## src/rtl/sparse_tb_builder_pkg.sv

```systemverilog
// Shared types and constants for the sparse-intersection test harness.
`timescale 1ns/1ps
package sparse_tb_pkg;

  typedef enum logic [1:0] {
    IDLE,
    RUN,
    DONE
  } state_e;

  localparam logic [31:0] LEN_A  = 32'h000;
  localparam logic [31:0] LEN_B  = 32'h004;
  localparam logic [31:0] A_BASE = 32'h100;
  localparam logic [31:0] B_BASE = 32'h200;

  localparam int unsigned DEFAULT_DEPTH   = 64;
  localparam int unsigned DEFAULT_COORD_W = 16;

endpackage

```

## src/rtl/sparse_tb_builder_coord_bank.sv

```systemverilog
// DEPTH x COORD_W coordinate register file: synchronous write, asynchronous read, no reset.
`timescale 1ns/1ps
module coord_bank
  import sparse_tb_pkg::*;
#(
  parameter  int unsigned DEPTH   = DEFAULT_DEPTH,
  parameter  int unsigned COORD_W = DEFAULT_COORD_W,
  localparam int unsigned AW      = $clog2(DEPTH)
) (
  input  logic               clk,
  input  logic               we,
  input  logic [AW-1:0]      waddr,
  input  logic [COORD_W-1:0] wdata,
  input  logic [AW-1:0]      raddr,
  output logic [COORD_W-1:0] rdata
);

  logic [COORD_W-1:0] mem [DEPTH];

  always_ff @(posedge clk) begin
    if (we) begin
      mem[waddr] <= wdata;
    end
  end

  assign rdata = mem[raddr];

endmodule

```

## config.mk

```make
export PLATFORM = ihp-sg13g2
export DESIGN_NAME = coord_bank
export DESIGN_NICKNAME = d
export VERILOG_FILES = /design/src/rtl/sparse_tb_builder_pkg.sv /design/src/rtl/sparse_tb_builder_coord_bank.sv
export SDC_FILE = /design/constraint.sdc
export NUM_CORES = 1
export LEC_CHECK = 0
export BUFFER_PORTS_ARGS = -buffer_cell sg13g2_buf_2
export CAP_MARGIN = 20
export CORE_MARGIN = 20
export CORE_UTILIZATION = 55
export CTS_BUF_LIST = sg13g2_buf_8
export DETAILED_ROUTE_END_ITERATION = 6
export GPL_TIMING_DRIVEN = 0
export PLACE_DENSITY = 0.77
export SKIP_LAST_GASP = 1
export SLEW_MARGIN = 10
export SYNTH_ARGS = -nofsm -noshare
export SYNTH_HDL_FRONTEND = slang
export SYNTH_SLANG_ARGS = --single-unit
```

## constraint.sdc

```tcl
create_clock -name clk -period 1.4 [get_ports clk]
set_clock_uncertainty 0.15 [all_clocks]
set_input_delay 0.21 -clock clk [delete_from_list [all_inputs] [get_ports clk]]
set_output_delay 0.21 -clock clk [all_outputs]
set_load 0.1 [all_outputs]
```

=== Word level (Yosys, flattened, before mapping) ===
Memory sizes are Yosys's and may differ from the RTL's.
Index checks and enable logic that the tools add are counted.

* Mux-type cells: 2
* Equality and inequality tests: 0
* Magnitude comparators: 0
* Shift-type cells: 0
* $add $sub $neg: 0
* Reductions and logical operators: 0
* Divide/modulo/power cells: 0
* Multiply operators: 0
* Bitwise gates (word level): 0

{| class="wikitable"
|+ Operators by type and width
! kind !! number
|-
| $mux 1 || 2
|}

* Memories kept: 1
* Latch bits: 0
* ROM bits: 0
* Output and inout port bits: 16
* Logic and storage cells: 3
* Flip-flop bits (word level): 0
* Bits in writable memories: 1024

{| class="wikitable"
|+ Memory list
! memory !! depth !! bits a word !! read ports !! clocked after memory_dff !! wr ports !! line !! source
|-
| mem || 64 || 16 || 1 || 0 || 1 || sparse_tb_builder_coord_bank.sv:18 || <nowiki>logic [COORD_W-1:0] mem [DEPTH];</nowiki>
|}

=== Depth between registers and ports, before layout ===
Gate-level depths: netlist of the first run.

* Depth in word-level cells: 2
* Depth in mapped cells: 9

=== Least setup slack after synthesis of the first run ===
OpenSTA, ideal clock, no wires.

* Kind: in2out
* Start: input raddr[2]
* End: output rdata[6]
* Cell stages on the path: 7
* Arrival: 1.852 ns
* Setup slack: -0.812 ns
* Data required time: 1.040 ns
* Cell sequence: buf_8 > buf_8 > buf_8 > mux4_1 > mux4_1 > o21ai_1 > a221oi_1

* Word-level cells in the longest chain between the ends: 1

{| class="wikitable"
|+ RTL lines
! item !! line !! source
|-
| start: declaration || sparse_tb_builder_coord_bank.sv:14 || <nowiki>input logic [AW-1:0] raddr,</nowiki>
|-
| $mem_v2 64x16 || n/a ||
|-
| end: declaration || sparse_tb_builder_coord_bank.sv:15 || <nowiki>output logic [COORD_W-1:0] rdata</nowiki>
|}

No other way between the ends.

=== Final worst setup path of the first run ===
* Start: input raddr[4]
* End: output rdata[6]

The elaborated chain is that of the path after synthesis.

==> summary.txt, run 1 <==
Status
  • Status: complete, but fails checks
  • Failing checks: max-fanout violations, negative setup slack

Worst setup path
  • Crit-path max cell delay: approximately 0.32 ns
  • Largest delay share family, worst path: buffers and inverters
  • Reg2reg start: mem[23][6]$_DFFE_PP_
  • Crit Path Max Fanout: 8
  • Worst Setup SP: raddr[4]
  • Crit path launch type: input pin
  • CP arrival: between 1.5 and 2 ns
  • Worst path bufs/invs: 8
  • Crit path required time: 1.04 ns
  • Critical Path Sink Type: primary output
  • Crit Path Class: input pin to primary output
  • CP most frequent cell: buf_4
  • Critical-path cell list: buf_2, buf_4, buf_4, buf_4, buf_4, buf_2, buf_8, o21ai_1, a221oi_1, buf_8
  • Slowest stage cell, crit path: a221oi_1

Place
  • RePlAce Congestion: a little under 0.5
  • Dpl cell area: 98600 um2
  • Port Buf Inserts: 16
  • Hpwl dp: between 150000 and 200000 um

Synthesis
  • Mux contribution to synthesized area: about 35%
  • Xor and xnor fraction of the mapped netlist area: 0%
  • Register area share after synthesis: a little under three fifths
  • Main combinational cell family by area after synthesis: multiplexers
  • Simple-Gate Fraction of Synth Area: between 1.5 and 2%
  • Synth warn: 1
  • Synth Instances: 2970
  • Yosys reg bits: between 1000 and 1500
  • Syn avg cell area: 29.9 um2
  • Synth cell types: 34
  • Synth Flop Type: dfrbpq_1
  • Compound-cell area share of the yosys netlist: less than 1%
  • Mapped Area: between 80000 and 90000 um2

Route
  • Antenna-violating nets left: 0
  • Via density: about 6.5
  • DRT Pass-1 Iters: 5
  • DRC: 0
  • Total number of vias: about 30000
  • WL final: approximately 230000 um
  • DRT iter0 DRCs: approximately 2300
  • Wire per inst: 50.3 um

Finish
  • Max reg flops: 1024
  • Most frequent cells in the layout: mux2_1, tiehi, dfrbpq_1
  • Layout cell share with drive strength beyond 1: roughly 15%
  • Top flop regs: mem: 1024 flops
  • NumNets Final: between 4000 and 5000
  • Layout Utilization: 67.5%
  • Post-route cell area: 107000 um2
  • Biggest register: mem
  • Area growth syn-to-layout: 21.1%
  • Diodes inserted: 0
  • Most common cell after layout, fill and taps aside: mux2_1

Global route
  • Vias in the first global route: 30800
  • Most Crowded Layer GR: Metal2
  • Number of antenna violations at the first check in global routing: 1
  • First-pass GRT wire length: between 300000 and 400000 um
  • Grt ovf: 0
  • Metal2 GRT Util: around 34%
  • Metal4 usage: roughly 1.2%
  • Routing usage on Metal3: between 20% and 30%
  • Largest net degree at the start of global routing: 17
  • GRT Overall Usage: around 15%

Pwr
  • Pwr per Cell Area: about 660 nW/um2
  • P_leak: between 4000 and 5000 nW
  • Total power: between 70 and 80 mW
  • Max rail drop VDD: between 0.01 and 0.015 V

Die
  • Die Area: between 150000 and 200000 um2
  • Num rows: about 110
  • Chip height: around 440 um
  • Core Box Area: between 150000 and 200000 um2
  • # Taps: 0
  • Initial Util: 55.7%
  • # IOs: 46
  • Die Width: 442 um

Clock network
  • CTS tree: built
  • CTS root buf: buf_8
  • H-Tree Depth: 5
  • Clock latency on the worst-skew pair: 0.45 ns
  • Deepest clock path buffer count: 4
  • CTS Buf Count: 177
  • Clk slew on worst S/H paths: around 0.030 ns
  • Clk sinks: around 1000

STA
  • Pins over their fanout limit: 1
  • RSZ-0062 raised after global routing: yes
  • Final Max Tran Viols: 0
  • Final Worst Setup Slack: -0.836 ns
  • Fmax: around 0.45 GHz
  • Final hold vios: 0
  • Tmin final: roughly 2.2 ns
  • Worst-Margin Slew: ~0.53 ns
  • Worst hold slack: 0.0685 ns
  • Slew Limit Headroom: about four fifths
  • Setup violations, final: 76
  • Period utilization: 160%

Job
  • Max-cap viol count: 0

Hold path
  • Min-Delay Startpoint: waddr[5]
  • Worst Hold Class: input pin to flop
## cell families after synthesis
group | Yosys count
DFF | 1024
and+or+nand+nor | 158
AOI/OAI and AO/OA | 61
other | 1
muxes | 1371
buffers and inverters | 355
## metrics by stage
step	std cells	setup TNS [ns]	worst slack (ns)
2_1_floorplan	3993	-6.56	-0.787
3_3_place_gp	4009	-46.33	-0.942
3_5_place_dp	4264	-313.22	-2.38
4_1_cts	4546	-10.89	-0.873
5_1_grt	4555	-11.47	-0.909
6_report	4555	-11.61	-0.836
## power by group
| part | internal (mW) | switching (mW) | total [mW] |
|---|---|---|---|
| Combinational | 4.55 | 3.45 | 8.00 |
| Sequential | 44.7 | 1.39 | 46.1 |
| Clock | 9.34 | 7.73 | 17.1 |
| Total | 58.6 | 12.6 | 71.2 |
## worst paths after layout
kind	to	slack [ns]	cells after the start
setup reg to reg	mem[23][6]$_DFFE_PP_	0.73	1
hold / removal	mem[1][15]$_DFFE_PP_	0.07	5
hold reg to reg	mem[4][7]$_DFFE_PP_	0.17	1
setup / recovery	rdata[6]	-0.84	10
## routing by layer
layer	wire length, um	vias up
Metal4	11900	86
Metal2	109000	14500
Metal1	-	14300
Metal5	2130	-
Metal3	106000	1017
## final cells by class
class                   count  area [um2]
tie cells                1024        7430
clock buffers             177        4170
plain buffers             350        6810
fillers                  6412       51800
repair buffers            385        5840
flip-flops and latches   1024       50200
multi-input cells        1590       32900
inverters                   5        36.3
## cell usage after synthesis (6+ instances only)
| library cell | n | area share (%) |
|---|---|---|
| buf_16 | 10 | 0.51 |
| nand2b_1 | 11 | 0.11 |
| buf_1 | 106 | 0.87 |
| buf_2 | 23 | 0.24 |
| mux4_1 | 292 | 13 |
| mux2_1 | 1073 | 22 |
| a21oi_1 | 22 | 0.22 |
| dfrbpq_1 | 1024 | 57 |
| nand2_1 | 11 | 0.090 |
| mux2_2 | 6 | 0.13 |
| buf_4 | 73 | 1.2 |
| nor2_1 | 40 | 0.33 |
| nor2_2 | 30 | 0.37 |
| o21ai_1 | 22 | 0.22 |
| and2_1 | 11 | 0.11 |
| a22oi_1 | 10 | 0.12 |
| nand3_1 | 16 | 0.16 |
| nor2b_1 | 9 | 0.092 |
| buf_8 | 138 | 3.7 |
## what timing repair did
action                                 4_1_cts  5_1_grt
pin swaps                                   27       12
setup buffers                               86        8
endpoints found under the hold margin       68        1
hold buffers                                19        1
setup endpoints to repair                  188      202
resized for setup                          407       43
No activity file was read; power rests on OpenSTA's default activity.
==> inputs of run 2 (changes only) <==
--- a/config.mk
+++ b/config.mk
@@ -13,6 +13,8 @@
 export DETAILED_ROUTE_END_ITERATION = 6
 export GPL_TIMING_DRIVEN = 0
 export PLACE_DENSITY = 0.77
+export RECOVER_POWER = 50
+export SETUP_SLACK_MARGIN = 0.05
 export SKIP_LAST_GASP = 1
 export SLEW_MARGIN = 10
 export SYNTH_ARGS = -nofsm -noshare
==> run 2 against run 1 <==
  * The flow still finishes with violations (max-fanout violations, negative setup slack)
  * Critical path depth unchanged
  * Sequential power about the same
  * Via count up 0.28%
  * Count of clock-buffer cells in the layout unchanged
  * Power about the same
  * Core utilization down 0.48 points
  * Combinational power down 0.5%
  * Clock power about the same
  * Critical path type unchanged
  * Critical endpoint unchanged
  * Highest routed layer unchanged
==> summary.txt, run 2 (synthesis gave the netlist of run 1 again) <==
Worst setup path
  • Crit Path Max Fanout: 8
  • R2R depth: 1
  • Crit path required time: 1.04 ns
  • CP arrival: 1.90 ns
  • Largest delay share family, worst path: buffers and inverters
  • Crit path launch type: input pin
  • Crit Path Class: input pin to primary output
  • Critical-path cell list: buf_2, buf_4, buf_4, buf_4, buf_4, buf_2, buf_8, o21ai_1, a221oi_1, buf_8
  • CP most frequent cell: buf_4
  • Slowest stage cell, crit path: a221oi_1
  • Worst path bufs/invs: 8
  • Critical path depth: 10
  • Crit-path max cell delay: between 0.3 and 0.4 ns
  • Critical Path Sink Type: primary output

Finish
  • Multi-input logic area: 32900 um2
  • Max reg flops: 1024
  • Post-route cell area: 107000 um2
  • Register area: about 50000 um2
  • Biggest register: mem
  • Diodes inserted: 0
  • Area growth syn-to-layout: 20.2%
  • Most frequent cells in the layout: mux2_1, tiehi, dfrbpq_1
  • Layout cell share with drive strength beyond 1: 14.1%
  • NumNets Final: about 4600
  • Fill cell count: 6503
  • Layout Utilization: roughly two thirds
  • Most common cell after layout, fill and taps aside: mux2_1
  • Top flop regs: mem: 1024 flops

Route
  • Via density: about 6.6
  • DRC: 0
  • Routed length on Metal3: around 110000 um
  • Routed wl Metal4: between 10000 and 15000 um
  • Wire per inst: 50.3 um
  • Total number of vias: between 20000 and 30000
  • DRT Pass-1 Iters: 5
  • Metal2 WL: around 110000 um
  • Antenna-violating nets left: 0
  • WL final: 229000 um
  • DRT iter0 DRCs: roughly 2400

Status
  • Status: complete, but fails checks
  • Failing checks: max-fanout violations, negative setup slack

Place
  • Dpl cell area: 98600 um2
  • Hpwl dp: 177000 um
  • RePlAce Congestion: a little under 0.5
  • Port Buf Inserts: 16
  • Setup WS pre-CTS: -2.38 ns

Die
  • # Taps: 0
  • Num rows: 105
  • # IOs: 46
  • Core Box Area: approximately 160000 um2
  • Initial Util: around 56%
  • Die Area: slightly below 200000 um2
  • Chip height: about 440 um
  • Die Width: between 400 and 500 um

STA
  • Period utilization: 162%
  • Worst hold slack: 0.100 ns
  • Final Max Tran Viols: 0
  • Fmax: about 0.44 GHz
  • Final hold vios: 0
  • TNS Setup: -178.20 ns
  • RSZ-0062 raised after global routing: yes
  • Slew Limit Headroom: between 70% and 80%
  • Setup violations, final: about 720
  • Final Worst Setup Slack: -0.862 ns
  • Tmin final: between 2 and 2.5 ns
  • Pins over their fanout limit: 1
  • Worst-Margin Slew: around 0.56 ns

Global route
  • Number of antenna violations at the first check in global routing: 1
  • Routing usage on Metal3: 25.2%
  • GRT Overall Usage: roughly 15%
  • First-pass GRT wire length: about 300000 um
  • Vias in the first global route: between 30000 and 40000
  • Grt ovf: 0
  • Metal4 usage: ~1.2%
  • Largest net degree at the start of global routing: 17
  • Metal2 GRT Util: between 30% and 40%
  • Most Crowded Layer GR: Metal2

Hold path
  • Number of cells on the worst hold path: 3
  • Worst Hold Class: input pin to flop

Pwr
  • Switch Pwr: 12.5 mW
  • Comb power frac: roughly 11%
  • Sw frac: roughly 18%
  • Pwr per Cell Area: between 600 and 700 nW/um2
  • Int Power: 58.5 mW
  • P_leak: 4190 nW
  • Clock Power Share: 24.0%
  • Sequential share of power: 64.8%
  • Max rail drop VDD: between 0.01 and 0.015 V

Clock network
  • Clock latency on the worst-skew pair: 0.45 ns
  • Clk sinks: between 1000 and 1500
  • Deepest clock path buffer count: 4
  • CTS tree: built
  • CTS Buf Count: 177
  • CTS root buf: buf_8
  • Clk slew on worst S/H paths: about 0.03 ns
  • H-Tree Depth: 5

Job
  • Max-cap viol count: 0
-- run 2: changes by cell type in the layout (fill, tap and decap cells not counted), sizes merged --
cell         change
dlygate4sd2      +2
dlygate4sd3      -1
-- run 2: routing by layer --
layer	part of all wire (%)	vias up
Metal4	5.5	67
Metal5	0.94	-
Metal3	46	1029
Metal1	-	14300
Metal2	47	14500
-- run 2: path summary, 6_finish.rpt --
path                                           start               endpoint  slack, ns
worst max-delay path                        raddr[4]               rdata[6]      -0.86
worst min-delay path                       wdata[15]  mem[23][15]$_DFFE_PP_        0.1
worst min register to register   mem[4][7]$_DFFE_PP_    mem[4][7]$_DFFE_PP_       0.17
worst max register to register  mem[23][6]$_DFFE_PP_   mem[23][6]$_DFFE_PP_       0.75
-- run 2: tightest hold or removal path: cells and delay by family --
family | cells | cell delay [ns]
buf+inv | 2 | 0.32
mux | 1 | 0.13
-- run 2: cell type report --
cell class                 count  share of cell area, %
buffer                       350                   5.72
clock buffer                 177                   3.91
inverter                       5                 0.0340
multi-input combinational   1590                   30.8
sequential                  1024                   47.1
tie                         1024                   6.97
timing repair buffer         386                   5.51
-- run 2: power by group through the flow --
| stage | Combinational, mW | Clock [mW] | Sequential [mW] |
|---|---|---|---|
| after global placement | 6.67 | 0 | 46.3 |
| after detailed placement | 7.14 | 0 | 46.4 |
| final | 7.96 | 17.1 | 46.1 |
| after global routing | 8.34 | 17.9 | 46.3 |
| after CTS | 7.83 | 16.8 | 46.0 |
| after floorplan | 5.28 | 0 | 45.8 |
-- run 2: metrics by stage --
stage / instances / power (mW)
final: 4556 / 71.1
after global routing: 4556 / 72.5
after CTS: 4544 / 70.7
after detailed placement: 4264 / 53.5
after global placement: 4009 / 53.0
after floorplan: 3993 / 51.1
-- run 2: what timing repair did --
action                                  in CTS  in global routing
hold buffers                                19                  1
endpoints found under the setup margin     235                294
setup buffers                               84                 11
endpoints found under the hold margin       68                  1
pin swaps                                   26                 11
resized for setup                          416                 57
